### src/rtl/adc_frame_gate_if.sv
// ---------------------------------------------------------------------------
// adc_frame_gate_if
// Bundles the ADC-side input stream and the frame-gated output stream of
// adc_frame_gate.
//   master : the ADC/control side. Drives enable_sw, buff_full, data and
//            data_valid. Observes the gated stream, status and counters.
//   slave  : adc_frame_gate itself. Consumes the inputs and drives
//            sample_out, sample_valid, frame_start, frame_last, busy,
//            frames_done, drop_cnt and overrun.
// ---------------------------------------------------------------------------
interface adc_frame_gate_if;

    logic        enable_sw;
    logic        buff_full;
    logic [11:0] data;
    logic        data_valid;

    logic [15:0] sample_out;
    logic        sample_valid;
    logic        frame_start;
    logic        frame_last;
    logic        busy;
    logic [15:0] frames_done;
    logic [15:0] drop_cnt;
    logic        overrun;

    modport master (
        output enable_sw,
        output buff_full,
        output data,
        output data_valid,
        input  sample_out,
        input  sample_valid,
        input  frame_start,
        input  frame_last,
        input  busy,
        input  frames_done,
        input  drop_cnt,
        input  overrun
    );

    modport slave (
        input  enable_sw,
        input  buff_full,
        input  data,
        input  data_valid,
        output sample_out,
        output sample_valid,
        output frame_start,
        output frame_last,
        output busy,
        output frames_done,
        output drop_cnt,
        output overrun
    );

endinterface

### src/rtl/adc_frame_gate.sv
// ---------------------------------------------------------------------------
// adc_frame_gate
// Sign-extends the 12-bit ADC stream, optionally decimates it by block
// averaging (DECIM = 1, 2, 4, 8 or 16), and forwards only whole frames of
// FRAME_LEN samples to the FFT. Frames never start or stop part-way through;
// samples that arrive while the output buffer is full during a frame are
// counted as drops.
//
// Parameters
//   FRAME_LEN : samples per frame, power of two, 2..65536
//   DECIM     : decimation factor, 1/2/4/8/16
// Ports
//   CLK       : system clock
//   rst       : asynchronous, active-high reset
//   bus       : adc_frame_gate_if.slave
//               in : enable_sw, buff_full, data[11:0], data_valid
//               out: sample_out[15:0], sample_valid, frame_start,
//                    frame_last, busy, frames_done[15:0], drop_cnt[15:0],
//                    overrun (all registered)
// ---------------------------------------------------------------------------
module adc_frame_gate #(
    parameter int unsigned FRAME_LEN = 1024,
    parameter int unsigned DECIM     = 1
) (
    input  logic              CLK,
    input  logic              rst,
    adc_frame_gate_if.slave   bus
);

    localparam int unsigned IDX_W = $clog2(FRAME_LEN);
    localparam int unsigned SHIFT = $clog2(DECIM);
    localparam int unsigned PH_W  = (DECIM > 1) ? $clog2(DECIM) : 1;

    localparam logic [IDX_W-1:0] IDX_LAST = IDX_W'(FRAME_LEN - 1);
    localparam logic [PH_W-1:0]  PH_LAST  = PH_W'(DECIM - 1);

    typedef enum logic {
        IDLE = 1'b0,
        RUN  = 1'b1
    } state_t;

    // -----------------------------------------------------------------------
    // State and output registers
    // -----------------------------------------------------------------------
    state_t                state_q,       state_d;
    logic [IDX_W-1:0]      idx_q,         idx_d;
    logic signed [15:0]    acc_q,         acc_d;
    logic [PH_W-1:0]       phase_q,       phase_d;
    logic [15:0]           sample_out_q,  sample_out_d;
    logic                  sample_valid_q, sample_valid_d;
    logic                  frame_start_q, frame_start_d;
    logic                  frame_last_q,  frame_last_d;
    logic                  busy_q,        busy_d;
    logic [15:0]           frames_done_q, frames_done_d;
    logic [15:0]           drop_cnt_q,    drop_cnt_d;
    logic                  overrun_q,     overrun_d;

    // Decimator combinational results
    logic signed [15:0]    x_ext_c;
    logic signed [15:0]    sum_c;
    logic signed [15:0]    dec_sample_c;
    logic                  dec_valid_c;

    // Frame-gate helper
    logic                  fwd_c;

    // -----------------------------------------------------------------------
    // Decimator: free-running block averager, independent of the FSM state.
    // The block sum of up to 16 sign-extended 12-bit samples fits 16 bits.
    // -----------------------------------------------------------------------
    always_comb begin
        acc_d        = acc_q;
        phase_d      = phase_q;
        x_ext_c      = {{4{bus.data[11]}}, bus.data};
        sum_c        = acc_q + x_ext_c;
        dec_valid_c  = bus.data_valid && (phase_q == PH_LAST);
        // Arithmetic shift: floor of the block mean.
        dec_sample_c = sum_c >>> SHIFT;

        if (bus.data_valid) begin
            if (phase_q == PH_LAST) begin
                acc_d   = '0;
                phase_d = '0;
            end else begin
                acc_d   = sum_c;
                phase_d = phase_q + PH_W'(1);
            end
        end
    end

    // -----------------------------------------------------------------------
    // Frame gate: next state, sample index, output strobes and counters.
    // -----------------------------------------------------------------------
    always_comb begin
        state_d        = state_q;
        idx_d          = idx_q;
        sample_out_d   = sample_out_q;
        sample_valid_d = 1'b0;
        frame_start_d  = 1'b0;
        frame_last_d   = 1'b0;
        frames_done_d  = frames_done_q;
        drop_cnt_d     = drop_cnt_q;
        overrun_d      = overrun_q;
        fwd_c          = 1'b0;

        case (state_q)
            IDLE: begin
                // A full buffer only defers the start; it is not a drop.
                if (dec_valid_c && bus.enable_sw && !bus.buff_full) begin
                    fwd_c   = 1'b1;
                    state_d = RUN;
                end
            end
            RUN: begin
                // enable_sw is ignored here so that a frame always completes.
                if (dec_valid_c) begin
                    if (bus.buff_full) begin
                        overrun_d = 1'b1;
                        if (drop_cnt_q != 16'hFFFF) begin
                            drop_cnt_d = drop_cnt_q + 16'd1;
                        end
                    end else begin
                        fwd_c = 1'b1;
                    end
                end
            end
            default: begin
                state_d = IDLE;
            end
        endcase

        if (fwd_c) begin
            sample_valid_d = 1'b1;
            sample_out_d   = dec_sample_c;
            frame_start_d  = (idx_q == '0);
            if (idx_q == IDX_LAST) begin
                frame_last_d  = 1'b1;
                idx_d         = '0;
                frames_done_d = frames_done_q + 16'd1;
                // Continue straight into the next frame only while enabled.
                if (!bus.enable_sw) begin
                    state_d = IDLE;
                end
            end else begin
                idx_d = idx_q + IDX_W'(1);
            end
        end

        // busy stays high through the frame_last cycle, then follows the state.
        busy_d = (state_d == RUN) || frame_last_d;
    end

    // -----------------------------------------------------------------------
    // Registers
    // -----------------------------------------------------------------------
    always_ff @(posedge CLK or posedge rst) begin
        if (rst) begin
            state_q        <= IDLE;
            idx_q          <= '0;
            acc_q          <= '0;
            phase_q        <= '0;
            sample_out_q   <= '0;
            sample_valid_q <= 1'b0;
            frame_start_q  <= 1'b0;
            frame_last_q   <= 1'b0;
            busy_q         <= 1'b0;
            frames_done_q  <= '0;
            drop_cnt_q     <= '0;
            overrun_q      <= 1'b0;
        end else begin
            state_q        <= state_d;
            idx_q          <= idx_d;
            acc_q          <= acc_d;
            phase_q        <= phase_d;
            sample_out_q   <= sample_out_d;
            sample_valid_q <= sample_valid_d;
            frame_start_q  <= frame_start_d;
            frame_last_q   <= frame_last_d;
            busy_q         <= busy_d;
            frames_done_q  <= frames_done_d;
            drop_cnt_q     <= drop_cnt_d;
            overrun_q      <= overrun_d;
        end
    end

    // -----------------------------------------------------------------------
    // Outputs
    // -----------------------------------------------------------------------
    assign bus.sample_out   = sample_out_q;
    assign bus.sample_valid = sample_valid_q;
    assign bus.frame_start  = frame_start_q;
    assign bus.frame_last   = frame_last_q;
    assign bus.busy         = busy_q;
    assign bus.frames_done  = frames_done_q;
    assign bus.drop_cnt     = drop_cnt_q;
    assign bus.overrun      = overrun_q;

endmodule

### src/flat_wrapper.sv
// flat-port wrapper written by rule: the top's interface ports become plain ports
module adc_frame_gate_flat 
#(
    parameter int unsigned FRAME_LEN = 1024,
    parameter int unsigned DECIM     = 1
)
  (CLK, rst, bus_enable_sw, bus_buff_full, bus_data, bus_data_valid, bus_sample_out, bus_sample_valid, bus_frame_start, bus_frame_last, bus_busy, bus_frames_done, bus_drop_cnt, bus_overrun);
  adc_frame_gate_if bus_i ();
  input  logic CLK;
  input  logic rst;
  input wire logic [$bits(bus_i.enable_sw)-1:0] bus_enable_sw;
  input wire logic [$bits(bus_i.buff_full)-1:0] bus_buff_full;
  input wire logic [$bits(bus_i.data)-1:0] bus_data;
  input wire logic [$bits(bus_i.data_valid)-1:0] bus_data_valid;
  output wire logic [$bits(bus_i.sample_out)-1:0] bus_sample_out;
  output wire logic [$bits(bus_i.sample_valid)-1:0] bus_sample_valid;
  output wire logic [$bits(bus_i.frame_start)-1:0] bus_frame_start;
  output wire logic [$bits(bus_i.frame_last)-1:0] bus_frame_last;
  output wire logic [$bits(bus_i.busy)-1:0] bus_busy;
  output wire logic [$bits(bus_i.frames_done)-1:0] bus_frames_done;
  output wire logic [$bits(bus_i.drop_cnt)-1:0] bus_drop_cnt;
  output wire logic [$bits(bus_i.overrun)-1:0] bus_overrun;
  assign bus_i.enable_sw = bus_enable_sw;
  assign bus_i.buff_full = bus_buff_full;
  assign bus_i.data = bus_data;
  assign bus_i.data_valid = bus_data_valid;
  assign bus_sample_out = bus_i.sample_out;
  assign bus_sample_valid = bus_i.sample_valid;
  assign bus_frame_start = bus_i.frame_start;
  assign bus_frame_last = bus_i.frame_last;
  assign bus_busy = bus_i.busy;
  assign bus_frames_done = bus_i.frames_done;
  assign bus_drop_cnt = bus_i.drop_cnt;
  assign bus_overrun = bus_i.overrun;
  adc_frame_gate #(.FRAME_LEN(FRAME_LEN), .DECIM(DECIM)) u_core (.CLK(CLK), .rst(rst), .bus(bus_i));
endmodule
### config.mk
export PLATFORM = ihp-sg13g2
export DESIGN_NAME = adc_frame_gate_flat
export DESIGN_NICKNAME = d
export VERILOG_FILES = /design/src/rtl/adc_frame_gate_if.sv /design/src/rtl/adc_frame_gate.sv /design/src/flat_wrapper.sv
export SDC_FILE = /design/constraint.sdc
export NUM_CORES = 1
export LEC_CHECK = 0
export ABC_AREA = 0
export BUFFER_PORTS_ARGS = -buffer_cell sg13g2_buf_2
export CORE_ASPECT_RATIO = 1.25
export CORE_MARGIN = 20
export CORE_UTILIZATION = 54
export CTS_BUF_LIST = sg13g2_buf_8
export DETAILED_ROUTE_END_ITERATION = 10
export GPL_TIMING_DRIVEN = 0
export HOLD_SLACK_MARGIN = 0.12
export MAX_ROUTING_LAYER = Metal4
export PLACE_DENSITY = 0.83
export SYNTH_ARGS = -nofsm -noshare
export SYNTH_HDL_FRONTEND = slang
export SYNTH_SLANG_ARGS = --single-unit
### constraint.sdc
create_clock -name CLK -period 2.19 [get_ports CLK]
set_clock_uncertainty 0.1 [all_clocks]
set_input_delay 0.438 -clock CLK [delete_from_list [all_inputs] [get_ports CLK]]
set_output_delay 0.438 -clock CLK [all_outputs]
set_load 0.005 [all_outputs]
==> summary.txt, run 1 <==
Status
  • Run status: complete, but fails checks
  • Failing checks: fanout limit

Worst setup path
  • Largest fanout on the critical path: 7
  • Critical path's top delay family: simple AND/OR/NAND/NOR gates
  • Crit end category: flop
  • RR Endpoint: u_core.bus.frames_done[10]
  • Crit-path cells: buf_2 -> nand2b_2 -> or3_1 -> buf_4 -> nor4_2 -> nand4_1 -> xnor2_1
  • Critical path data arrival time: 1.59 ns
  • FF-to-FF Start: u_core.idx_q[5]
  • Worst path slowest cell: nor4_2
  • Crit-path max cell delay: 0.34 ns
  • Setup CP Type: input pin to flop
  • Worst EP required: 2.19 ns
  • R2R cell count: 6
  • Worst path bufs/invs: 2
  • Worst setup SP type: input pin
  • R2r setup slk: 0.65 ns

Timing
  • Fin. Hold Viols: 0
  • Slew @ Worst Pin: 0.373 ns
  • Crit share post-route: 72.4%
  • RSZ-0062 raised after global routing: no
  • FMAX: 0.631 GHz
  • # setup viols final: 0
  • Max-fanout violation count: 1
  • Tmin final: 1.59 ns
  • Fin Setup TNS: 0 ns
  • Worst slew margin: 85.1%
  • Final Max Slew Viols: 0

Clock network
  • Clock Sinks: 60
  • CTS resizes: 0
  • # hold bufs at CTS: 0
  • Max Root-Sink Buffers: 2
  • CTS HTree Levels: 4
  • TritonCTS clock tree: built
  • Post-CTS Setup Repair Bufs: 0
  • Total CTS buffers: 17
  • CTS Root Cell: buf_8
  • Worst-path clk slew: 0.03 ns
  • Clock Latency Late Sink: 0.22 ns

Global routing
  • Largest net degree at the start of global routing: 17
  • Global-route wire length before repair: 12,500 um
  • Total gr overflow: 0
  • Initial antenna violation count: 0
  • GRT Util Overall: 9.43%
  • Vias in the first global route: 1,826

Route
  • DR pass1 iterations: 4
  • Remaining routing DRC violations: 0
  • Metal4 WL: 73 um
  • WL final: 8190 um
  • DR vias/cell: 5.82
  • Wire per inst: 26.2 um
  • Metal2 Wirelength: 4780 um
  • Final antenna-violating net count: 0
  • First DRT Iteration DRCs: 58
  • Vias: 1,821
  • Routed wl Metal3: 3340 um

Floorplanning
  • Die height: 144 um
  • Total core area: 8110 um2
  • Starting Density: 57.3%
  • Die Footprint: 17,700 um2
  • Tap Cells: 0
  • I/O Pins: 70
  • Die Wd: 123 um
  • Row Count: 26

Logic synthesis
  • Post-synth top area share: 63.2%
  • Mapped Cells: 211
  • Ys Warns: 1
  • Post-synth top cells: dfrbpq_1, xnor2_1, nor2_1
  • Most common cell in the netlist: dfrbpq_1
  • Syn_area_per_cell: 22.0 um2
  • Area contributors post-synth: dfrbpq_1, xnor2_1, mux2_1, xor2_1, nand4_1
  • Top FF cell, synth: dfrbpq_1
  • Post-synthesis cell type count: 27
  • Sequential fraction of the synthesis area: 63.2%
  • Post-synthesis instance area: 4650 um2
  • Biggest area consumer among synthesized cells: dfrbpq_1
  • #FFs+latches synth: 60
  • Mapped Nets: 228

Worst hold path
  • Hold path depth: 1
  • Hold_sp: u_core.bus.frames_done[15]
  • WHS Endpoint: u_core.bus.frames_done[15]
  • Hold crit path type: flop to flop

Layout
  • Layout area overhead: 24.4%
  • Final nets: 328
  • Antenna Diode Count: 0
  • Ratio of cells with drive above 1 in the final layout: 29.1%

Placed design
  • DP HPWL: 6350 um
  • Final Wtd Congestion: 0.659
  • Port Buf Inserts: 69

Pwr
  • Peak supply drop: 4320 uV
  • Total power: 0.00283 W
  • Pwr dens: 490 nW/um2
  • Lkg Pwr: 186 nW

Run
  • Total of max-cap violations: 0
-- registers in the layout (all words and copies together) (netlist names) --
register                 flops
u_core.bus.busy              1
u_core.bus.drop_cnt         16
u_core.bus.frame_last        1
u_core.bus.frame_start       1
u_core.bus.frames_done      16
u_core.bus.overrun           1
u_core.bus.sample_out       12
u_core.bus.sample_valid      1
u_core.idx_q                10
u_core.state_q               1
-- power breakdown --
part           switching [W]  internal [W]
Sequential         0.0000964       0.00165
Clock               0.000297      0.000568
Combinational      0.0000885      0.000133
Total               0.000482       0.00235
-- kinds of logic (layout without fill, tap and decap cells) --
kind of cell	after synthesis	in the layout	synth area share, %
AND/OR/NAND/NOR	81	81	16.8
flip-flops	60	60	63.2
XOR/XNOR	37	37	11.6
buffers and inverters	14	116	2.26
multiplexers	12	12	4.68
AO/OA/AOI/OAI	7	7	1.44
-- cells in the final DEF, fill, tap and decap left out, types with 3 or more instances in the layout --
cell	n
a21oi_1	5
and2_1	3
and4_1	3
buf_1	18
buf_2	69
buf_8	17
dfrbpq_1	60
inv_1	10
mux2_1	12
nand2_1	13
nand3_1	11
nand4_1	12
nor2_1	14
nor3_1	6
nor4_1	4
xnor2_1	25
xor2_1	12
-- through the flow --
step	utilization (%)	hold slack (ns)	area, um2	setup slack [ns]	cells
2_1_floorplan	-	0.164	4650	0.392	211
3_5_place_dp	66.1	0.169	5360	0.370	292
6_report	71.3	0.172	5780	0.605	313
5_1_grt	71.3	0.186	5780	0.517	313
3_3_place_gp	65.0	0.173	5270	-0.00157	280
4_1_cts	71.3	0.176	5780	0.604	313
-- cell type report --
class                   instances  area (um2)
multi-input cells             137        1600
fillers                       357        2330
inverters                       6        32.7
clock inverters                 4        21.8
flip-flops and latches         60        2940
plain buffers                   8        72.6
clock buffers                  17         401
repair buffers                 81         713
-- how the worst max path moves through the flow --
stage / from / end / cells past startpoint
2_1_floorplan: rst / u_core.bus.busy / 1
3_3_place_gp: rst / u_core.bus.sample_out[10] / 2
3_5_place_dp: bus_buff_full / u_core.bus.sample_out[5] / 8
4_1_cts: bus_buff_full / u_core.bus.sample_out[5] / 8
5_1_grt: bus_buff_full / u_core.bus.sample_out[5] / 8
6_report: bus_buff_full / u_core.bus.frames_done[10] / 7
-- per-layer routing --
layer / share of wire [%] / vias up / global-route usage, %
Metal2: 58 / 828 / 18.7
Metal4: 0.89 / 0 / 0
Metal1: - / 975 / -
Metal3: 41 / 18 / 9.55
Metal5: 0 / - / -
No activity file was read; power rests on OpenSTA's default activity.
==> run 2, diff against run 1 <==
==> constraint.sdc (replaced) <==
create_clock -name CLK -period 1.65 [get_ports CLK]
set_clock_uncertainty 0.1 [all_clocks]
set_input_delay 0.33 -clock CLK [delete_from_list [all_inputs] [get_ports CLK]]
set_output_delay 0.33 -clock CLK [all_outputs]
set_load 0.005 [all_outputs]
==> run 2 against run 1 <==
The flow still finishes with violations (fanout limit); die area unchanged; design area up 0.16%; global-route usage down 0.29 points; combinational power up 33%.
==> summary.txt, run 2 (synthesized netlist as in run 1, its figures left out) <==
Status
  • Run status: complete, but fails checks
  • Failing checks: fanout limit

Pwr
  • Lkg Pwr: 184 nW (-1.4%)
  • Net Sw Frac: 16.9% (-0.089 points)
  • Seq pwr share: 61.6% (about the same)
  • Combinational power share: 7.8% (about the same)
  • Net Sw Power: 0.000636 W (+32%)
  • Int Pwr: 0.00312 W (+33%)
  • Pwr dens: 649 nW/um2 (+32%)
  • Peak supply drop: 4470 uV (+3.4%)
  • Clock share of power: 30.6% (about the same)

Clock network
  • Clock Latency Late Sink: 0.22 ns (about the same)
  • CTS Root Cell: buf_8
  • TritonCTS clock tree: built
  • Clock Sinks: 60 (unchanged)
  • Post-CTS Setup Repair Bufs: 0 (unchanged)
  • # hold bufs at CTS: 0 (unchanged)
  • CTS resizes: 0 (unchanged)
  • Worst-path clk slew: 0.03 ns (about the same)
  • CTS HTree Levels: 4 (unchanged)
  • Max Root-Sink Buffers: 2 (unchanged)
  • Total CTS buffers: 17 (unchanged)

Floorplanning
  • Row Count: 26 (unchanged)
  • Tap Cells: 0 (unchanged)
  • Die height: 144 um (unchanged)
  • Die Wd: 123 um (unchanged)
  • I/O Pins: 70 (unchanged)
  • Die Footprint: 17,700 um2 (unchanged)
  • Total core area: 8110 um2 (unchanged)
  • Starting Density: 57.3% (unchanged)

Route
  • Final antenna-violating net count: 0 (unchanged)
  • DR pass1 iterations: 4 (unchanged)
  • Remaining routing DRC violations: 0 (unchanged)
  • Wire per inst: 25.3 um (-3.3%)
  • WL final: 7950 um (-3.0%)
  • DR vias/cell: 5.57 (-4.3%)
  • First DRT Iteration DRCs: 49 (-16%)
  • Vias: 1,748 (-4.0%)

Layout
  • FILL cells: 357 (unchanged)
  • Reg area: 2940 um2 (unchanged)
  • Ratio of cells with drive above 1 in the final layout: 29.3% (+0.23 points)
  • Most frequent cells in the layout: buf_2, dfrbpq_1, xnor2_1
  • Layout area overhead: 24.6%
  • Fin util: 71.4% (+0.11 points)
  • Multi-input gate area: 1600 um2 (unchanged)
  • Antenna Diode Count: 0 (unchanged)
  • Final nets: 329 (+0.30%)
  • Most common library cell in the layout ignoring fill and taps: buf_2

Timing
  • Crit share post-route: 90.6%
  • Tmin final: 1.50 ns
  • Post-route setup slack: 0.154 ns (-0.450 ns)
  • Slew @ Worst Pin: 0.345 ns (-0.0281 ns)
  • FMAX: 0.669 GHz
  • Fin. Hold Viols: 0 (unchanged)
  • # setup viols final: 0 (unchanged)
  • Max-fanout violation count: 1 (unchanged)
  • RSZ-0062 raised after global routing: no
  • Final Max Slew Viols: 0 (unchanged)
  • Worst slew margin: 86.2% (+1.1 points)

Worst hold path
  • Hold path depth: 1 (unchanged)
  • Hold crit path type: flop to flop
  • Hold_sp: u_core.bus.frames_done[15]
  • WHS Endpoint: u_core.bus.frames_done[15]

Global routing
  • Vias in the first global route: 1,801 (-1.4%)
  • GRT Util Overall: 9.14% (-0.29 points)
  • Total gr overflow: 0 (unchanged)
  • Initial antenna violation count: 0 (unchanged)
  • Global-route wire length before repair: 12,000 um (-3.8%)
  • Largest net degree at the start of global routing: 17 (unchanged)

Worst setup path
  • Worst setup SP type: input pin
  • Worst EP required: 1.65 ns (-0.54 ns)
  • Crit end category: flop
  • Top cell by count, worst path: buf_1
  • R2r setup slk: 0.16 ns (-0.49 ns)
  • Worst path slowest cell: buf_1
  • FF-to-FF Start: u_core.idx_q[4]
  • Largest fanout on the critical path: 8 (+1)
  • Setup CP Type: input pin to flop
  • RR Endpoint: u_core.bus.frames_done[14]
  • R2R cell count: 6 (unchanged)
  • Critical path data arrival time: 1.50 ns (-0.09 ns)
  • Crit-path max cell delay: 0.22 ns (-0.12 ns)
  • Crit-path cells: buf_2 -> nand2b_2 -> nor2_1 -> buf_1 -> buf_1 -> buf_1 -> buf_1 -> mux2_1

Placed design
  • Port Buf Inserts: 69 (unchanged)
  • Final Wtd Congestion: 0.676 (+2.6%)
  • Setup slack at placement: -0.0849 ns (-0.455 ns)
  • DP HPWL: 6100 um (-3.8%)

Run
  • Total of max-cap violations: 0 (unchanged)
[run 2: cell count changes in the layout (fill, tap and decap cells not counted)]
| cell | previous run | this run |
|---|---|---|
| inv_2 | 0 | 1 |
| inv_1 | 10 | 9 |
| buf_1 | 18 | 19 |
[run 2: how the worst max path moves through the flow]
stage	start	slack, ns	end
after floorplan	bus_buff_full	0.23	u_core.bus.frames_done[14]
after detailed placement	bus_buff_full	-0.08	u_core.bus.sample_out[4]
after global placement	bus_buff_full	0.03	u_core.bus.frames_done[10]
after global routing	u_core.idx_q[4]	0.02	u_core.bus.frames_done[14]
final	bus_buff_full	0.15	u_core.bus.sample_out[4]
after CTS	u_core.idx_q[4]	0.14	u_core.bus.frames_done[14]
[run 2: area by class of cell]
| type | instances | share of cell area, % |
|---|---|---|
| sequential | 60 | 50.7 |
| multi-input combinational | 137 | 27.7 |
| timing repair buffer | 82 | 12.4 |
| clock buffer | 17 | 6.92 |
| buffer | 8 | 1.25 |
| inverter | 6 | 0.595 |
| clock inverter | 4 | 0.376 |
[run 2: critical path, delay by kind of cell]
| family | cells | cell delay [ns] |
|---|---|---|
| buffers and inverters | 5 | 0.73 |
| muxes | 1 | 0.21 |
| and+or+nand+nor | 2 | 0.21 |
[run 2: metrics by stage]
step	hold WS, ns	total power [W]	TNS [ns]	instance area [um2]	instances
after floorplan	0.164	0.00245	0	4650	211
after global placement	0.166	0.00261	0	5280	280
after detailed placement	0.166	0.00263	-0.455	5370	293
after CTS	0.177	0.00380	0	5790	314
after global routing	0.174	0.00389	0	5790	314
final	0.173	0.00376	0	5790	314
[run 2: metal layers]
layer   global-route usage [%]  part of all wire (%)  routed length (um)
Metal2                    18.0                    58                4630
Metal3                    9.32                    41                3240
Metal4                       0                  0.88                  70
Metal5                       -                     0                   0
[run 2: power groups by stage]
stage | sequential (W) | clock (W) | combinational (W)
global placement | 0.00233 | 0 | 0.000286
floorplan | 0.00231 | 0 | 0.000147
global route | 0.00233 | 0.00123 | 0.000328
finish | 0.00232 | 0.00115 | 0.000293
detailed placement | 0.00233 | 0 | 0.000302
CTS | 0.00232 | 0.00117 | 0.000305
